File: src/rtl/alu_mult_div.sv
// Iterative signed MULT (Booth radix-2) / DIV (restoring) unit writing HI/LO.
// Define ALU_MULTDIV_FAST_MULT_EN to replace the Booth sequencer with a single-cycle multiplier.
module alu_mult_div (
  input  logic        clk,
  input  logic        reset,
  input  logic        start,
  input  logic [1:0]  op,
  input  logic [31:0] src_a,
  input  logic [31:0] src_b,
  output logic        busy,
  output logic        done,
  output logic        div_zero,
  output logic [31:0] hi_out,
  output logic [31:0] lo_out
);

  localparam logic [1:0] OP_MULT = 2'b01;
  localparam logic [1:0] OP_DIV  = 2'b10;

  typedef enum logic [1:0] {S_IDLE, S_MULT, S_DIV, S_FINISH} state_t;

  state_t      state, state_nxt;
  logic [4:0]  cnt;
  logic        accept;

  // Product register {acc[32:0], q[31:0], q_1}; the accumulator carries one guard bit so
  // subtracting a multiplicand of -2^31 cannot overflow before the arithmetic shift.
  logic [65:0] prod;
  logic [65:0] booth_nxt;
  logic [32:0] acc_sum;
  logic [31:0] m_r;
  logic [31:0] rem_r, quo_r;
  logic [32:0] div_sh, div_diff;
  logic        sign_a, sign_b, is_div, dz_r;
  logic [31:0] quo_fin, rem_fin;

  assign accept = (state == S_IDLE) && start && (op == OP_MULT || op == OP_DIV);

  // NOTE: state registers use non-blocking assignments so every flop samples pre-edge values.
  always_ff @(posedge clk) begin
    if (reset) state <= S_IDLE;
    else       state <= state_nxt;
  end

  // NOTE: default assignment first so no path through the case leaves state_nxt unassigned (no latch).
  always_comb begin
    state_nxt = state;
    case (state)
      S_IDLE: begin
        if (accept && op == OP_MULT) begin
`ifdef ALU_MULTDIV_FAST_MULT_EN
          state_nxt = S_FINISH;
`else
          state_nxt = S_MULT;
`endif
        end else if (accept) begin
          state_nxt = (src_b == 32'd0) ? S_FINISH : S_DIV;
        end
      end
      S_MULT, S_DIV: if (cnt == 5'd31) state_nxt = S_FINISH;
      S_FINISH:      state_nxt = S_IDLE;
      default:       state_nxt = S_IDLE;
    endcase
  end

  always_comb begin
    busy = (state != S_IDLE);
  end

  // One Booth step: add/subtract M on {q0, q_1} = 01/10, then arithmetic shift right.
  always_comb begin
    acc_sum = prod[65:33];
    case (prod[1:0])
      2'b01:   acc_sum = prod[65:33] + {m_r[31], m_r};
      2'b10:   acc_sum = prod[65:33] - {m_r[31], m_r};
      default: acc_sum = prod[65:33];
    endcase
    booth_nxt = {acc_sum[32], acc_sum, prod[32:1]};
  end

  // One restoring step on magnitudes: shift in next dividend bit, trial subtract.
  assign div_sh   = {rem_r, quo_r[31]};
  assign div_diff = div_sh - {1'b0, m_r};
  assign quo_fin  = (sign_a ^ sign_b) ? -quo_r : quo_r;
  assign rem_fin  = sign_a ? -rem_r : rem_r;

`ifdef ALU_MULTDIV_FAST_MULT_EN
  logic signed [63:0] fast_p;
  assign fast_p = $signed(src_a) * $signed(src_b);
`endif

  // NOTE: working registers are fully loaded on accept, so they carry no reset.
  always_ff @(posedge clk) begin
    if (accept) begin
      is_div <= (op == OP_DIV);
      sign_a <= src_a[31];
      sign_b <= src_b[31];
      dz_r   <= (op == OP_DIV) && (src_b == 32'd0);
      if (op == OP_DIV) begin
        m_r   <= src_b[31] ? -src_b : src_b;
        quo_r <= src_a[31] ? -src_a : src_a;
        rem_r <= 32'd0;
      end else begin
        m_r  <= src_a;
`ifdef ALU_MULTDIV_FAST_MULT_EN
        prod <= {fast_p[63], fast_p, 1'b0};
`else
        prod <= {33'd0, src_b, 1'b0};
`endif
      end
    end else if (state == S_MULT) begin
      prod <= booth_nxt;
    end else if (state == S_DIV) begin
      rem_r <= div_diff[32] ? div_sh[31:0] : div_diff[31:0];
      quo_r <= {quo_r[30:0], ~div_diff[32]};
    end
  end

  always_ff @(posedge clk) begin
    if (reset) begin
      cnt      <= 5'd0;
      done     <= 1'b0;
      div_zero <= 1'b0;
      hi_out   <= 32'd0;
      lo_out   <= 32'd0;
    end else begin
      done <= 1'b0;
      if (accept) begin
        cnt      <= 5'd0;
        div_zero <= 1'b0;
      end else if (state == S_MULT || state == S_DIV) begin
        cnt <= cnt + 5'd1;
      end
      if (state == S_FINISH) begin
        done <= 1'b1;
        if (dz_r) begin
          div_zero <= 1'b1;
        end else if (is_div) begin
          hi_out <= rem_fin;
          lo_out <= quo_fin;
        end else begin
          hi_out <= prod[64:33];
          lo_out <= prod[32:1];
        end
      end
    end
  end

endmodule
File: config.mk
export PLATFORM = asap7
export DESIGN_NAME = alu_mult_div
export DESIGN_NICKNAME = d
export VERILOG_FILES = /design/src/rtl/alu_mult_div.sv
export SDC_FILE = /design/constraint.sdc
export NUM_CORES = 1
export LEC_CHECK = 0
export ABC_AREA = 1
export ABC_CLOCK_PERIOD_IN_PS = 530
export BUFFER_PORTS_ARGS = -buffer_cell BUFx3_ASAP7_75t_R
export CORE_AREA = 1 1 22.9 23.1
export CORNER = BC
export CTS_BUF_LIST = BUFx8_ASAP7_75t_R
export CTS_CLUSTER_SIZE = 10
export DETAILED_ROUTE_END_ITERATION = 10
export DIE_AREA = 0 0 23.9 24.1
export PLACE_DENSITY = 0.92
export REMOVE_ABC_BUFFERS = 1
export SLEW_MARGIN = 20
export SYNTH_ARGS = -nofsm -noshare
export SYNTH_HDL_FRONTEND = slang
export SYNTH_SLANG_ARGS = --single-unit
export TNS_END_PERCENT = 1
File: constraint.sdc
# times in ps, capacitances in fF
create_clock -name clk -period 530 [get_ports clk]
set_input_delay 53 -clock clk [delete_from_list [all_inputs] [get_ports clk]]
set_output_delay 53 -clock clk [all_outputs]
set_load 1 [all_outputs]
==> results of run 1 <==
## kinds of logic (layout without fill, tap and decap cells)
family,count (synthesis),in the layout,synth area share (%)
buffers and inverters,528,572,9.186
adders and majority gates,14,14,0.6473
and+or+nand+nor,798,798,24.08
AOI/OAI and AO/OA,955,955,32.49
xor gates and xnor gates,209,209,10.95
DFF,238,238,22.65
## power by group
part,internal (W),switching [W]
Clock,0.000263,0.000254
Sequential,0.00103,0.000313
Combinational,0.00152,0.00180
## cells in the mapped netlist
master	instances	area share (%)
AO221x1	11	0.52
NOR2x2	8	0.38
OR4x1	8	0.27
NAND2x2	14	0.67
BUFx2	146	3.5
AND4x1	16	0.53
MAJx2	12	0.51
OAI22x1	37	1.8
XNOR2x2	62	3.2
FAx1	2	0.13
NOR2x1	261	7.5
AOI21x1	169	6.4
OA21x2	60	2.0
OAI21x1	181	6.9
AO32x1	15	0.57
NAND3x2	1	0.095
OA22x2	1	0.048
INVx1	359	5.1
AOI22x1	2	0.095
XOR2x1	1	0.057
AND3x1	89	2.5
OA211x2	1	0.038
AO22x1	28	1.2
BUFx3	11	0.31
INVx2	9	0.17
AND2x2	146	4.2
INVx3	1	0.024
XOR2x2	146	7.6
AOI221x1	2	0.13
INVx4	1	0.029
AO21x1	448	13
DFFHQNx1	238	23
NOR3x1	12	0.63
BUFx6f	1	0.048
NAND3x1	17	0.89
OR2x2	5	0.14
NAND2x1	221	6.3
## worst max-delay path, delay by kind of cell (launching register included)
kind                   cells  cell delay (ps)
DFF                        1               63
and+or+nand+nor            2              114
buffers and inverters      3               95
AOI/OAI and AO/OA          3               58
## final cells by class
type	count	share of cell area (%)
clock inverter	16	0.2422
inverter	370	5.151
timing repair buffer	156	4.273
clock buffer	30	1.645
sequential	238	21.76
tap	162	1.481
multi-input combinational	1976	65.45
## timing repair
item / CTS / global route
gates resized for setup: 0 / 0
endpoints found under the hold margin: 1 / 0
hold buffers: 1 / 0
## flip-flops by register name, summed over array words and instances, names as in the netlist
register / cells
prod: 65
hi_out: 32
lo_out: 32
m_r: 32
quo_r: 32
rem_r: 32
cnt: 5
state: 2
div_zero: 1
done: 1
dz_r: 1
is_div: 1
sign_a: 1
sign_b: 1
## per-stage QoR
step | TNS (ps) | setup WS, ps | cell area [um^2]
finish | 0 | 134.3 | 319.0
global route | 0 | 128.5 | 319.0
CTS | 0 | 151.8 | 319.0
detailed placement | 0 | 152.7 | 312.9
global placement | 0 | 159.3 | 312.9
floorplan | -159.2 | -63.17 | 294.6
## worst max path at each step
stage / start / end / slack (ps) / cells past startpoint
final: state[1] / quo_r[24] / 134 / 8
after global routing: state[1] / quo_r[24] / 128 / 8
after CTS: m_r[7] / rem_r[23] / 152 / 15
after detailed placement: prod[1] / prod[56] / 153 / 17
after global placement: m_r[7] / rem_r[19] / 159 / 15
after floorplan: state[1] / quo_r[31] / -63 / 7
## per-layer routing
layer	up-vias	track usage (%)
M1	9022	-
M2	12690	32.48
M3	1908	32.50
M4	256	3.847
M5	8	3.152
M6	2	0
M7	-	0
==> metrics.cfg, run 1 <==
[placement]
dp.cells=2901
hpwl_mm=5.602
gp_congestion=0.6459
io_buffers=135

[power_and_ir_drop]
ir_drop_uv=8934
p_leak_nw=211.0
p_per_area_nw_per_um2=16240
total_power_w=0.005180

[synth]
ys_ff_latch=238
avgSynthCellArea_um2=0.1117
syn_inst=2742
ys_seq_area_share_pct=22.65
ys_warn_count=1
synth_area_um2=306.3
synth_cell_type_count=37

[sta]
max_freq_mhz=2527
slew_headroom_pct=26.35
period_minus_slack_ps=395.7
setup_viol=0
min_period_over_period_pct=74.67
whs_ps=4.311
rsz0062_at_grt=no
drv_slew=0
worstMarginPinSlew_ps=235.7
fin_worst_skew_ps=5.901
final-hold-violation-count=0

[cells_and_area]
insertedDiodeCount=0
regArea_um2=69.40
fin_cells=2948
num-nets-final=2842
layout-drive-gt1-share_pct=23.65
syn2layout_area_growth_pct=4.136
multi_input_area_um2=208.8
mostFrequentLayoutCell=AO21x1
final_core_util_pct=66.70
final_cell_mix=448 x AO21x1, 369 x INVx1, 261 x NOR2x1, 238 x DFFHQNx1, 221 x NAND2x1
fill_cells=2330

[floorplanning]
core_um2=478.3
floorplan.initialDensity_pct=64.05
num_rows=81
die_x_um=23.90
die_y_um=24.10
ioPinCount=136
die-area_um2=576.0

[critical_path]
worstSetupEndpointType=register
setup.worst_path.class=register to register
rr_worst_depth=8
startpoint_type=register
crit_chain=AND3x1 > BUFx3 > AND2x2 > INVx2 > BUFx3 > AO21x1 > AO21x1 > OAI21x1
reg2reg_slack_ps=134
max_stage_delay_ps=63
worstPathMaxFanout=68
r2r_end=quo_r[24]
critPathRequiredTime_ps=581
crit_arrival_ps=447
cp_slowest_cell=AND2x2
r2r_start=state[1]

[grt]
grt_max_degree=69
grt_pass1_vias=22000
grt_pass1_wl_mm=11.20
grt-ovfl-total=0
grt_usage_pct=14.89

[hold_path]
hold_start=src_a[1]
whs_path_depth=2
hold_end=m_r[1]
hold_class=input pin to register

[clock_tree]
cts_made_buffers=29
post_cts.repair.setup_buffers=0
cts_sinks=238
clk_path_buf_depth=3
clk_pin_slew_ps=12
cts_tree=done
worstSkewPairLatency_ps=68
htreeDepth=1
cts_root_buffer=BUFx8

[drt]
wl_mm=7.295
drcViolationCount=0
postRouteAntennaNets=0
wl_m3_mm=3.725
top_layer=M7
drt_iter0_markers=426
drt-vias-per-instance=8.103
vias=23890
wl_m2_mm=2.267
dr_wl_m4_mm=1.022
routedWlPerCell_um=2.475
firstDrtPassIters=4

[run_status]
status=finished, final reports clean

[run]
cap_viol_max_count=0

Power figures use the tool's default switching activity.
==> run 2, diff against run 1 <==
--- a/config.mk
+++ b/config.mk
@@ -6,15 +6,15 @@
 export NUM_CORES = 1
 export LEC_CHECK = 0
 export ABC_AREA = 1
-export ABC_CLOCK_PERIOD_IN_PS = 530
+export ABC_CLOCK_PERIOD_IN_PS = 394
 export BUFFER_PORTS_ARGS = -buffer_cell BUFx3_ASAP7_75t_R
-export CORE_AREA = 1 1 22.9 23.1
+export CORE_AREA = 1 1 23.2 23.4
 export CORNER = BC
 export CTS_BUF_LIST = BUFx8_ASAP7_75t_R
 export CTS_CLUSTER_SIZE = 10
 export DETAILED_ROUTE_END_ITERATION = 10
-export DIE_AREA = 0 0 23.9 24.1
-export PLACE_DENSITY = 0.92
+export DIE_AREA = 0 0 24.2 24.4
+export PLACE_DENSITY = 0.9
 export REMOVE_ABC_BUFFERS = 1
 export SLEW_MARGIN = 20
 export SYNTH_ARGS = -nofsm -noshare
==> constraint.sdc (replaced) <==
# times in ps, capacitances in fF
create_clock -name clk -period 394 [get_ports clk]
set_input_delay 39.4 -clock clk [delete_from_list [all_inputs] [get_ports clk]]
set_output_delay 39.4 -clock clk [all_outputs]
set_load 1 [all_outputs]
==> run 2 against run 1 <==
Effect of this change:
- wire length hardly changed
- sequential share of layout area is 0.29 points lower
- sequential power is 34% higher
- power is 36% higher
- clock power is 44% higher
- critical path type unchanged
- critical endpoint is now rem_r[23]
- largest cell class unchanged
- highest routed layer unchanged
==> metrics.cfg, run 2 (same netlist as run 1, synthesis figures left out) <==
[floorplanning]
die-area_um2=590.5
floorplan.initialDensity_pct=62.50
ioPinCount=136
die_x_um=24.20
die_y_um=24.40
num_rows=82
core_um2=490.2

[sta]
min_period_over_period_pct=93.84
drv_slew=0
fin_worst_skew_ps=4.927
slew_headroom_pct=40.22
max_freq_mhz=2705
final-hold-violation-count=0
rsz0062_at_grt=no
whs_ps=1.453
setup_viol=0
setup_tns_ps=0
worstMarginPinSlew_ps=191.3
period_minus_slack_ps=369.7

[power_and_ir_drop]
p_per_area_nw_per_um2=21830
swShare_pct=45.31
ir_drop_uv=7276
comb_power_share_pct=63.9
pwr-share-seq_pct=25.5
power.switching_w=0.003198
total_power_w=0.007058
clkPwrFrac_pct=10.6
p_leak_nw=214.9
internal-power_w=0.003860

[critical_path]
crit_buf_inv=2
worstSetupEndpointType=register
setup.worst_path.class=register to register
crit_arrival_ps=422
startpoint_type=register
max_stage_delay_ps=57
path_delay_family=compound AO/OA/AOI/OAI gates
cp_slowest_cell=DFFHQNx1
crit_chain=INVx1 > NOR2x1 > NOR2x1 > NAND2x1 > OA21x2 > OAI21x1 > AOI21x1 > OAI21x1 > AOI21x1 > OAI21x1 > AOI21x1 > XOR2x2 > BUFx6f > AO21x1 > OAI22x1
critPathRequiredTime_ps=446
worstPathMaxFanout=15

[placement]
gp_congestion=0.6633
io_buffers=135
hpwl_mm=5.750
placed_area_um2=315.0

[clock_tree]
clk_pin_slew_ps=12
post_cts.repair.setup_buffers=0
clk_path_buf_depth=3
cts_root_buffer=BUFx8
cts_sinks=238
cts_made_buffers=29
htreeDepth=1
cts_tree=done
worstSkewPairLatency_ps=68

[cells_and_area]
insertedDiodeCount=0
top_register=prod
largest_reg_flops=65
fill_cells=2411
layout-drive-gt1-share_pct=24.97
mostFrequentLayoutCell=AO21x1
final_core_util_pct=65.97
stdcell_area_um2=323.4
num-nets-final=2885
final_cell_mix=448 x AO21x1, 363 x INVx1, 261 x NOR2x1, 238 x DFFHQNx1, 221 x NAND2x1
syn2layout_area_growth_pct=5.559

[grt]
grt_pass1_wl_mm=11.20
grt_max_degree=62
grt-ovfl-total=0
grt_usage_pct=14.58
grt_pass1_vias=22220

[drt]
drt_iter0_markers=464
dr_wl_m4_um=998
wl_m3_mm=3.784
postRouteAntennaNets=0
firstDrtPassIters=4
drcViolationCount=0
drt-vias-per-instance=7.983
vias=23880
routedWlPerCell_um=2.440
wl_m2_mm=2.313
wl_mm=7.299

[run_status]
status=finished, final reports clean

[hold_path]
hold_class=input pin to register

[run]
cap_viol_max_count=0

==> run 2: area by class of cell <==
type                            instances  area [um^2]  area share (%)
Sequential cell                       238        69.40           21.46
Clock buffer                           35        6.124           1.894
Inverter                              370        16.43           5.081
Timing Repair Buffer                  199        17.39           5.379
Multi-Input combinational cell       1976        208.8           64.57
Clock inverter                          9       0.4374          0.1353
Tap cell                              164        4.782           1.479
==> run 2: power by group through the flow <==
| stage | sequential (W) | clock [W] | combinational, W |
|---|---|---|---|
| after floorplan | 0.00179 | 0 | 0.00396 |
| after global placement | 0.00182 | 0 | 0.00438 |
| after detailed placement | 0.00183 | 0 | 0.00445 |
| after CTS | 0.00180 | 0.000744 | 0.00447 |
| after global routing | 0.00182 | 0.000776 | 0.00465 |
| final | 0.00180 | 0.000747 | 0.00451 |
==> run 2: stage by stage <==
stage	setup slack (ps)	cells
after floorplan	-199.2	2584
after global placement	35.91	2922
after detailed placement	30.98	2922
after CTS	31.25	2989
after global routing	11.58	2991
final	24.28	2991
==> run 2: path summary, 6_finish.rpt <==
kind,from,endpoint,slack (ps),cells after the start
max,m_r[7],rem_r[23],24,15
min reg2reg,quo_r[7],quo_r[7],38,1
max reg2reg,m_r[7],rem_r[23],24,15
min,src_a[27],m_r[27],1,4
==> run 2: layer usage <==
layer,GRT usage (%),vias to the layer above,part of all wire [%]
M7,0,-,0.041
M6,0,3,0.041
M5,2.323,9,2.7
M4,4.163,213,14
M3,32.40,1766,52
M2,31.36,12780,32
M1,-,9106,-
==> run 2: what timing repair did <==
action / 4_1_cts / 5_1_grt
hold buffers: 23 / 2
gates resized for setup: 0 / 0
hold endpoints to repair: 22 / 2
==> run 2: worst reg2reg max path: stages, from the launching register on <==
cell and delay [ps]:
DFFHQNx1 57, INVx1 19, NOR2x1 20, NOR2x1 23, NAND2x1 22, OA21x2 21
OAI21x1 12, AOI21x1 15, OAI21x1 13, AOI21x1 16, OAI21x1 15, AOI21x1 15
XOR2x2 38, BUFx6f 35, AO21x1 24, OAI22x1 9
